[src/rtl/zrle_pkg.sv]
// Shared types and constants for the zero-run-length stream encoder.
// Latency: n/a (package only).
// Backpressure: n/a (package only).
package zrle_pkg;

   // Encoder FSM states
   typedef enum logic [1:0] {
      S_DATA = 2'd0,
      S_RUN  = 2'd1,
      S_MARK = 2'd2,
      S_CNT  = 2'd3
   } zrle_state_e;

   // Value emitted in front of every run count
   localparam int ZERO_MARKER = 0;

   // Width of an occupancy counter able to hold 0..depth inclusive
   function automatic int level_w(input int depth);
      return $clog2(depth) + 1;
   endfunction

endpackage

[src/rtl/zrle_sync_fifo.sv]
// Synchronous first-word-fall-through FIFO buffering {last,data} input words.
// Latency: a pushed word is visible at rdata_o the cycle after the push.
// Backpressure: full_o must gate pushes; popping while empty is ignored.
// Ports: clk/rst (async active-low), push_i/wdata_i write side,
//        pop_i/rdata_o/empty_o read side, full_o and level_o status.
module zrle_sync_fifo
   import zrle_pkg::*;
#(
   parameter int W     = 9,
   parameter int DEPTH = 16
) (
   input  logic                      clk,
   input  logic                      rst,
   input  logic                      push_i,
   input  logic [W-1:0]              wdata_i,
   input  logic                      pop_i,
   output logic [W-1:0]              rdata_o,
   output logic                      full_o,
   output logic                      empty_o,
   output logic [level_w(DEPTH)-1:0] level_o
);

   localparam int AW = $clog2(DEPTH);
   localparam int LW = level_w(DEPTH);

   logic [W-1:0]  mem_q [DEPTH];
   // Pointers carry one wrap bit so full and empty are distinguishable
   logic [LW-1:0] wr_ptr_q, rd_ptr_q;

   logic do_push, do_pop;

   assign level_o = wr_ptr_q - rd_ptr_q;
   assign full_o  = (level_o == LW'(DEPTH));
   assign empty_o = (level_o == '0);
   assign rdata_o = mem_q[rd_ptr_q[AW-1:0]];

   assign do_push = push_i && !full_o;
   assign do_pop  = pop_i && !empty_o;

   always_ff @(posedge clk) begin
      if (do_push) begin
         mem_q[wr_ptr_q[AW-1:0]] <= wdata_i;
      end
   end

   always_ff @(posedge clk or negedge rst) begin
      if (!rst) begin
         wr_ptr_q <= '0;
         rd_ptr_q <= '0;
      end else begin
         if (do_push) wr_ptr_q <= wr_ptr_q + LW'(1);
         if (do_pop)  rd_ptr_q <= rd_ptr_q + LW'(1);
      end
   end

endmodule

[src/rtl/zrle_stream_encoder.sv]
// Zero-run-length encoder: literals pass through, zero runs become {0x00, count}.
// Latency: 2 cycles from input handshake to out_valid (FIFO write, output register).
// Backpressure: single output register held while stalled; input FIFO absorbs the rest.
// Ports: clk/rst (async active-low); in_valid/in_ready/in_data/in_last input stream;
//        out_valid/out_ready/out_data/out_last encoded stream; run_active, fifo_level status.
module zrle_stream_encoder
   import zrle_pkg::*;
#(
   parameter int DATA_W     = 8,
   parameter int FIFO_DEPTH = 16,
   parameter int MAX_RUN    = 255
) (
   input  logic                           clk,
   input  logic                           rst,
   input  logic                           in_valid,
   output logic                           in_ready,
   input  logic [DATA_W-1:0]              in_data,
   input  logic                           in_last,
   output logic                           out_valid,
   input  logic                           out_ready,
   output logic [DATA_W-1:0]              out_data,
   output logic                           out_last,
   output logic                           run_active,
   output logic [level_w(FIFO_DEPTH)-1:0] fifo_level
);

   localparam logic [DATA_W-1:0] MAX_RUN_C = DATA_W'(MAX_RUN);
   localparam logic [DATA_W-1:0] MARKER_C  = DATA_W'(ZERO_MARKER);

   // Input FIFO
   logic              fifo_full, fifo_empty, fifo_pop, push;
   logic [DATA_W:0]   head;
   logic [DATA_W-1:0] head_data;
   logic              head_last, head_vld, head_zero;
   logic              rdy_q;

   // in_ready stays low until the first clock edge after reset release
   assign in_ready  = rdy_q && !fifo_full;
   assign push      = in_valid && in_ready;
   assign head_data = head[DATA_W-1:0];
   assign head_last = head[DATA_W];
   assign head_vld  = !fifo_empty;
   assign head_zero = (head_data == MARKER_C);

   zrle_sync_fifo #(
      .W     (DATA_W + 1),
      .DEPTH (FIFO_DEPTH)
   ) u_fifo (
      .clk     (clk),
      .rst     (rst),
      .push_i  (push),
      .wdata_i ({in_last, in_data}),
      .pop_i   (fifo_pop),
      .rdata_o (head),
      .full_o  (fifo_full),
      .empty_o (fifo_empty),
      .level_o (fifo_level)
   );

   // FSM and output register state
   zrle_state_e       state_q, state_d;
   logic [DATA_W-1:0] run_cnt_q, run_cnt_d;
   logic              run_last_q, run_last_d;
   logic              out_valid_q, out_valid_d;
   logic [DATA_W-1:0] out_data_q, out_data_d;
   logic              out_last_q, out_last_d;
   logic              loadable, emit;
   logic [DATA_W-1:0] emit_data;
   logic              emit_last;

   assign loadable = !out_valid_q || out_ready;

   always_comb begin
      state_d    = state_q;
      run_cnt_d  = run_cnt_q;
      run_last_d = run_last_q;
      fifo_pop   = 1'b0;
      emit       = 1'b0;
      emit_data  = '0;
      emit_last  = 1'b0;

      unique case (state_q)
         S_DATA: begin
            if (head_vld) begin
               if (!head_zero) begin
                  if (loadable) begin
                     emit      = 1'b1;
                     emit_data = head_data;
                     emit_last = head_last;
                     fifo_pop  = 1'b1;
                  end
               end else begin
                  fifo_pop   = 1'b1;
                  run_cnt_d  = DATA_W'(1);
                  run_last_d = head_last;
                  state_d    = (head_last || MAX_RUN == 1) ? S_MARK : S_RUN;
               end
            end
         end
         S_RUN: begin
            // run_cnt_q < MAX_RUN always holds here: reaching MAX_RUN leaves S_RUN
            if (head_vld) begin
               if (head_zero) begin
                  fifo_pop   = 1'b1;
                  run_cnt_d  = run_cnt_q + DATA_W'(1);
                  run_last_d = head_last;
                  if (head_last || (run_cnt_q + DATA_W'(1) == MAX_RUN_C)) begin
                     state_d = S_MARK;
                  end
               end else begin
                  // Non-zero head terminates the run and stays queued
                  state_d = S_MARK;
               end
            end
         end
         S_MARK: begin
            if (loadable) begin
               emit      = 1'b1;
               emit_data = MARKER_C;
               emit_last = 1'b0;
               state_d   = S_CNT;
            end
         end
         S_CNT: begin
            if (loadable) begin
               emit       = 1'b1;
               emit_data  = run_cnt_q;
               emit_last  = run_last_q;
               run_cnt_d  = '0;
               run_last_d = 1'b0;
               state_d    = S_DATA;
            end
         end
         default: state_d = S_DATA;
      endcase

      out_valid_d = emit ? 1'b1      : (out_ready ? 1'b0 : out_valid_q);
      out_data_d  = emit ? emit_data : out_data_q;
      out_last_d  = emit ? emit_last : out_last_q;
   end

   always_ff @(posedge clk or negedge rst) begin
      if (!rst) begin
         state_q     <= S_DATA;
         run_cnt_q   <= '0;
         run_last_q  <= 1'b0;
         out_valid_q <= 1'b0;
         out_data_q  <= '0;
         out_last_q  <= 1'b0;
         rdy_q       <= 1'b0;
      end else begin
         state_q     <= state_d;
         run_cnt_q   <= run_cnt_d;
         run_last_q  <= run_last_d;
         out_valid_q <= out_valid_d;
         out_data_q  <= out_data_d;
         out_last_q  <= out_last_d;
         rdy_q       <= 1'b1;
      end
   end

   assign out_valid  = out_valid_q;
   assign out_data   = out_data_q;
   assign out_last   = out_last_q;
   assign run_active = (state_q != S_DATA);

endmodule

[config.mk]
export PLATFORM = ihp-sg13g2
export DESIGN_NAME = zrle_stream_encoder
export DESIGN_NICKNAME = d
export VERILOG_FILES = /design/src/rtl/zrle_pkg.sv /design/src/rtl/zrle_sync_fifo.sv /design/src/rtl/zrle_stream_encoder.sv
export SDC_FILE = /design/constraint.sdc
export NUM_CORES = 1
export LEC_CHECK = 0
export CAP_MARGIN = 20
export CORE_ASPECT_RATIO = 1.2
export CORE_MARGIN = 22
export CORE_UTILIZATION = 60
export CTS_CLUSTER_DIAMETER = 40
export CTS_CLUSTER_SIZE = 5
export DETAILED_ROUTE_END_ITERATION = 7
export DONT_BUFFER_PORTS = 1
export MAX_ROUTING_LAYER = Metal4
export PLACE_DENSITY = 0.79
export SLEW_MARGIN = 20
export SYNTH_ARGS = -nofsm -noshare
export SYNTH_HDL_FRONTEND = slang
export SYNTH_SLANG_ARGS = --single-unit
[constraint.sdc]
create_clock -name clk -period 3.1 [get_ports clk]
set_clock_uncertainty 0.05 [all_clocks]
set_input_delay 0.62 -clock clk [delete_from_list [all_inputs] [get_ports clk]]
set_output_delay 0.62 -clock clk [all_outputs]
set_load 0.05 [all_outputs]
Word level (Yosys, flattened, before mapping)

Memories as Yosys holds them, arrays and structs flattened.
Cells that the tools add are included.

Flip-flop bits (word level): 32
RAM bits: 144
Input port bits: 13
Output and inout port bits: 17
Word-level logic and storage cells: 91
Memories: 1

Add/sub/neg operators: 4
Equal/unequal tests: 14
Mux-type cells: 42
Reduce and logical (&&, ||, !) cells: 21

Memories:

| memory       | words | width | rd ports | clocked after Yosys merged registers in | wr ports | RTL line             | text |
|---|---|---|---|---|---|---|---|
| u_fifo.mem_q | 16    | 9     | 1        | 0                                       | 1        | zrle_sync_fifo.sv:26 | `logic [W-1:0] mem_q [DEPTH];` |

Operators with widths:

| kind                                                           | number |
|---|---|
| 8-bit two-way mux                                              | 9 |
| 8-bit case mux with 3 select lines                             | 1 |
| 1-bit two-way mux                                              | 18 |
| 2-bit two-way mux                                              | 8 |
| 8-bit case mux with 2 select lines                             | 1 |
| 2-bit inequality test (second input constant)                  | 7 |
| 6-bit AND reduction                                            | 2 |
| 5-bit by 1-bit adder with 5-bit output (second input constant) | 2 |
| 8-bit by 1-bit adder with 8-bit output (second input constant) | 1 |
| 8-bit equality test (second input constant)                    | 1 |
| 8-bit zero test                                                | 1 |
| 1-bit case mux with 2 select lines                             | 4 |
| 2-bit case mux with 4 select lines                             | 1 |
| 2-bit nonzero test                                             | 3 |
| 5-bit equality test (second input constant)                    | 1 |
| 5-bit zero test                                                | 1 |
| 5-bit subtractor                                               | 1 |
| 2-bit equality test (second input constant)                    | 2 |
| 1-bit logical AND                                              | 4 |
| 4-bit AND reduction                                            | 1 |
| 2-bit OR reduction                                             | 2 |
| 1-bit zero test                                                | 3 |
| 3-bit inequality test (second input constant)                  | 1 |
| 3-bit nonzero test                                             | 1 |
| other kinds (4)                                                | 5 |

Logic depth before layout (Yosys ltp)

Depth after elaboration: 8
Depth in mapped cells: 12
Mapped depth without buffers: 8

Modules after synthesis

A second synthesis with hierarchy kept.

Cell total of the unflattened synthesis: 880
Area total of the unflattened synthesis: 17539.4 µm²

By module, submodules not included:

| module              | times used | cells an instance | area each (µm²) | sequential area each (µm²) |
|---|---|---|---|---|
| zrle_sync_fifo      | 1          | 739               | 15299.0         | 7544.3 |
| zrle_stream_encoder | 1          | 141               | 2240.4          | 1077.8 |

Least setup slack after synthesis

OpenSTA, ideal clock, no wires.

Path type: reg2reg
Start point: reg u_fifo.rd_ptr_q[0]
End point: mem u_fifo.mem_q[15][5]
Setup time: 0.118 ns
Data arrival time: 1.882 ns
Required time: 2.932 ns
Slack: 1.050 ns
Cell stages (with the launch flop): 12
Buffers on the path: 4
Period minus slack after synthesis: 2.050 ns
Cells stage by stage: dfrbpq_1 -> buf_8 -> buf_16 -> xor2_1 -> or4_1 -> nand3b_1 -> and2_1 -> and2_1 -> buf_2 -> nand4_1 -> buf_2 -> mux2_1

Word-level cells in the longest chain between the ends: 8

Ends and longest elaborated chain:

| what                                    | RTL line                  | text |
|---|---|---|
| start: declaration                      | zrle_sync_fifo.sv:28      | `logic [LW-1:0] wr_ptr_q, rd_ptr_q;` |
| start signal: assignment                | zrle_sync_fifo.sv:52      | `if (do_pop) rd_ptr_q <= rd_ptr_q + LW'(1);` |
| 5-bit subtractor                        | zrle_sync_fifo.sv:32      | `assign level_o = wr_ptr_q - rd_ptr_q;` |
| via fifo_level[0]                       | zrle_stream_encoder.sv:24 | `output logic [level_w(FIFO_DEPTH)-1:0] fifo_level` |
| 5-bit equality test                     | zrle_sync_fifo.sv:33      | `assign full_o = (level_o == LW'(DEPTH));` |
| 1-bit zero test                         | zrle_stream_encoder.sv:38 | `assign in_ready = rdy_q && !fifo_full;` |
| 1-bit logical AND                       | zrle_stream_encoder.sv:38 |  |
| via in_ready                            | zrle_stream_encoder.sv:16 | `output logic in_ready,` |
| 1-bit logical AND                       | zrle_stream_encoder.sv:39 | `assign push = in_valid && in_ready;` |
| 1-bit logical AND                       | zrle_sync_fifo.sv:37      | `assign do_push = push_i && !full_o;` |
| 1-bit two-way mux                       | zrle_sync_fifo.sv:41      | `if (do_push) begin` |
| 1-bit two-way mux (not written as such) | zrle_sync_fifo.sv:42      | `mem_q[wr_ptr_q[AW-1:0]] <= wdata_i;` |
| end: declaration                        | zrle_sync_fifo.sv:26      |  |

The timed path passes the listed nets, and every way through them passes these cells.

Final worst setup path

Start point: reg u_fifo.rd_ptr_q[1]
End point: reg run_cnt_q[2]

Word-level cells in the longest chain between the ends: 4
Elaborated cells between the ends (all ways): 9
Those cells by class: 1 x add/sub; 4 x eq/ne; 3 x reduce/logical; 1 x memory

Ends and longest elaborated chain:

| what                                                         | RTL line                                        | text |
|---|---|---|
| memory 16 x 9 bit / 5-bit subtractor (equally long branches) | -                                               |  |
| 8-bit zero test / 5-bit zero test (equally long branches)    | zrle_stream_encoder.sv:43, zrle_sync_fifo.sv:34 |  |
| 2-bit inequality test (no line)                              | -                                               |  |
| 6-bit AND reduction (no line) (*)                            | -                                               |  |
| end signal: assignment                                       | zrle_stream_encoder.sv:153                      | `run_cnt_q <= run_cnt_d;` |
| end: declaration                                             | zrle_stream_encoder.sv:62                       | `logic [DATA_W-1:0] run_cnt_q, run_cnt_d;` |

Mark *: on every way between the ends. The rest lies on a longest branch, timed or not.
A chain may end at the register's enable or synchronous reset.

==> reports/qor.csv <==
stage,metric,value,unit
critical_path,Critical Path AT,2.84,ns
power_and_ir_drop,leakage power,617,nW
clocking,postcts setup bufs,0,
drt,wire length on Metal4,968,um
job,Max-Cap Viols,0,
clocking,post-CTS sizing,0,
outcome,failing checks,fanout limit,
synth,Synth cell types,31,
global_routing,largest net degree at the start of global routing,33,
timing,Max Slew Vio Count,0,
drt,Antenna Nets Post-Route,0,
min_path,hold endpoint,u_fifo.rd_ptr_q[4],
timing,endpoints failing hold,0,
power_and_ir_drop,Power Density,551,nW/um2
clocking,CTS tree,built,
power_and_ir_drop,NetSw,2.52,mW
clocking,root buf cell,buf_8,
drt,DRT Wirelength,27500,um
clocking,hold buffer count at CTS,0,
cells_and_area,"most common cell after layout, fill and taps aside",dfrbpq_1,
synth,Synth Cell Area,15600,um2
critical_path,reg2reg path depth,13,
drt,drt drc,0,
die,die width,191,um
timing,pins over their fanout limit,1,
placement,GP Congestion,0.619,
placement,hpwl dp,19900,um
critical_path,"Cell Chain, Critical Path",buf_1 -> buf_1 -> buf_1 -> buf_1 -> mux4_1 -> a22oi_1 -> nand2_1 -> nor2_1 -> nand4_1 -> nor2_1 -> buf_1 -> nand4_1 -> o21ai_1,
critical_path,CP required,3.28,ns
drt,wl on Metal2,14900,um
timing,fin crit share,85.6,%
global_routing,initial antenna violation count,0,
die,core area,25500,um2
cells_and_area,filler cell count,1044,
timing,worst slew pin tran,0.710,ns
synth,"top cells by area, synth","dfrbpq_1, mux2_1, mux4_1",
timing,Setup TNS Final,0,ns
cells_and_area,Final Instance Area,17900,um2
critical_path,crit-path most repeated cell,buf_1,
die,Well Taps,0,
critical_path,Critical R2R Capture,run_cnt_q[2],
power_and_ir_drop,P_int,7.32,mW
critical_path,worst r2r src,u_fifo.rd_ptr_q[1],
drt,routed len/inst,32.3,um
drt,via count,5667,
drt,routed vias/inst,6.65,
clocking,clock sink total,176,
power_and_ir_drop,maximum vdd ir drop,8220,uV
clocking,Clock Path Buffers,3,
cells_and_area,most frequent cells in the layout,"dfrbpq_1, mux2_1, tiehi",
min_path,worst hold path type,flip-flop to flip-flop,
die,Die ar.,42200,um2
critical_path,WS Path Type,flip-flop to flip-flop,
cells_and_area,n_diodes,0,
timing,Max Freq,377,MHz
die,Die Ht,221,um
synth,Synth Register Bits,176,
power_and_ir_drop,sequential power share,50.0,%
global_routing,Global Route Usage Sum,12.4,%
clocking,"Clk pin slew, worst setup/hold paths",0.03,ns
synth,synthesized netlist cell count,663,
drt,drt pass-1 iters,5,
outcome,status,"finished, violations left",
timing,Final setup viols,0,
cells_and_area,fin nets,851,
cells_and_area,share of layout cells above drive strength 1,5.87,%
critical_path,CP max-delay cell,buf_1,
die,Starting Density,61.1,%
power_and_ir_drop,Switching Share,25.6,%
die,I/O pin total,30,
clocking,H-Tree Depth,5,
critical_path,critical path's largest stage delay,0.27,ns
min_path,hold_sp,u_fifo.rd_ptr_q[4],
critical_path,FF-to-FF setup slack,0.45,ns
placement,placed cell area,16300,um2
die,site row count,46,
power_and_ir_drop,Comb power frac,26.7,%
global_routing,grt ovf,0,
placement,port bufs,0,
clocking,worst skew pair latency,0.37,ns
critical_path,kind of end point of the critical path,flip-flop,
global_routing,first-pass GRT wire length,43000,um
power_and_ir_drop,Clock power frac,23.3,%
synth,largest area contributor in the netlist,dfrbpq_1,
synth,Synth top area share,55.3,%
clocking,CTS buffer count,49,
synth,"Seq/Total Area, Yosys",55.3,%
drt,number of DRC markers in iteration 0,421,
timing,RSZ-0062 raised after global routing,no,
timing,fin crit period,2.65,ns
global_routing,vias in the first global route,5946,
cells_and_area,"Area growth, synth to finish",14.6,%
synth,YS warnings,1,
synth,mean post-synth cell area,23.5,um2
min_path,Hold Crit Depth,1,
timing,relative slew slack,71.7,%
critical_path,CP Max Fanout,8,
drt,DR WL Metal3,11600,um
critical_path,Worst setup SP type,flip-flop,
==> worst max path at each step <==
stage                       startpoint                   to  slack [ns]
global placement    u_fifo.rd_ptr_q[0]   u_fifo.rd_ptr_q[4]        0.62
detailed placement  u_fifo.rd_ptr_q[1]         run_cnt_q[7]        0.50
finish              u_fifo.rd_ptr_q[1]         run_cnt_q[2]        0.45
global route        u_fifo.rd_ptr_q[1]         run_cnt_q[3]        0.27
floorplan           u_fifo.rd_ptr_q[0]  u_fifo.mem_q[15][5]        1.05
CTS                 u_fifo.rd_ptr_q[1]         run_cnt_q[2]        0.47
==> synth_stat cells, drive strengths merged <==
cell type,number
mux4,32
and2,12
nor2,21
dfrbpq,176
nand4,12
a21oi,11
nor2b,12
buf,64
or3,2
a221oi,3
mux2,154
or4,2
inv,12
nand3b,3
nand2,23
nor3,5
nand3,25
or2,3
nor4,1
nand2b,10
a22oi,13
a21o,11
xnor2,13
and4,3
tiehi,1
o21ai,34
xor2,5
==> power groups by stage <==
| stage | logic, mW | registers, mW | clock network (mW) |
|---|---|---|---|
| after detailed placement | 2.59 | 4.95 | 0 |
| after CTS | 2.62 | 4.93 | 2.30 |
| after global routing | 2.81 | 5.00 | 2.40 |
| after global placement | 2.54 | 4.91 | 0 |
| after floorplan | 2.31 | 4.73 | 0 |
| final | 2.63 | 4.92 | 2.29 |
==> stage by stage <==
stage	hold WS, ns	utilization, %	std cells	total power [mW]	setup WS [ns]
2_1_floorplan	0.218	-	807	7.04	1.05
4_1_cts	0.251	70.0	852	9.85	0.467
3_3_place_gp	0.234	63.8	787	7.45	0.620
5_1_grt	0.270	70.0	852	10.2	0.269
3_5_place_dp	0.233	63.8	787	7.54	0.496
6_report	0.249	70.0	852	9.84	0.447
==> state kept, by name, indices dropped and copies added, names as in the netlist <==
register,count
rdy_q,1
u_fifo.mem_q,144
out_data,8
run_last_q,1
u_fifo.rd_ptr_q,5
state_q,2
run_cnt_q,8
out_valid,1
u_fifo.wr_ptr_q,5
out_last,1
==> layer usage <==
metal / GRT usage, % / vias to the layer above / share of wire (%)
Metal2: 23.7 / 2714 / 54
Metal4: 0.106 / 0 / 3.5
Metal1: - / 2777 / -
Metal3: 13.2 / 176 / 42
Metal5: - / - / 0
==> cells by family after synthesis <==
group                     Yosys count  synth area share (%)
xor gates and xnor gates           18                  1.68
AOI/OAI and AO/OA                  72                  4.70
other                               1                0.0465
DFF                               176                  55.3
muxes                             186                  25.7
and+or+nand+nor                   134                  7.79
buffers and inverters              76                  4.78
==> layout make-up <==
type                            count  area (um2)  share of cell area (%)
Sequential cell                   176        8620                    48.2
Multi-Input combinational cell    410        6220                    34.8
Clock buffer                       49        1500                    8.42
Clock inverter                     16        87.1                   0.487
Timing Repair Buffer               44         319                    1.79
Tie cell                          145        1050                    5.89
Inverter                           12        65.3                   0.365
==> worst max-delay path, delay by kind of cell (launching register included) <==
kind	cells	cell delay (ns)
buf+inv	5	1.08
flops	1	0.26
compound gates	2	0.21
simple gates	5	0.71
mux	1	0.20
No activity file was read; power rests on OpenSTA's default activity.
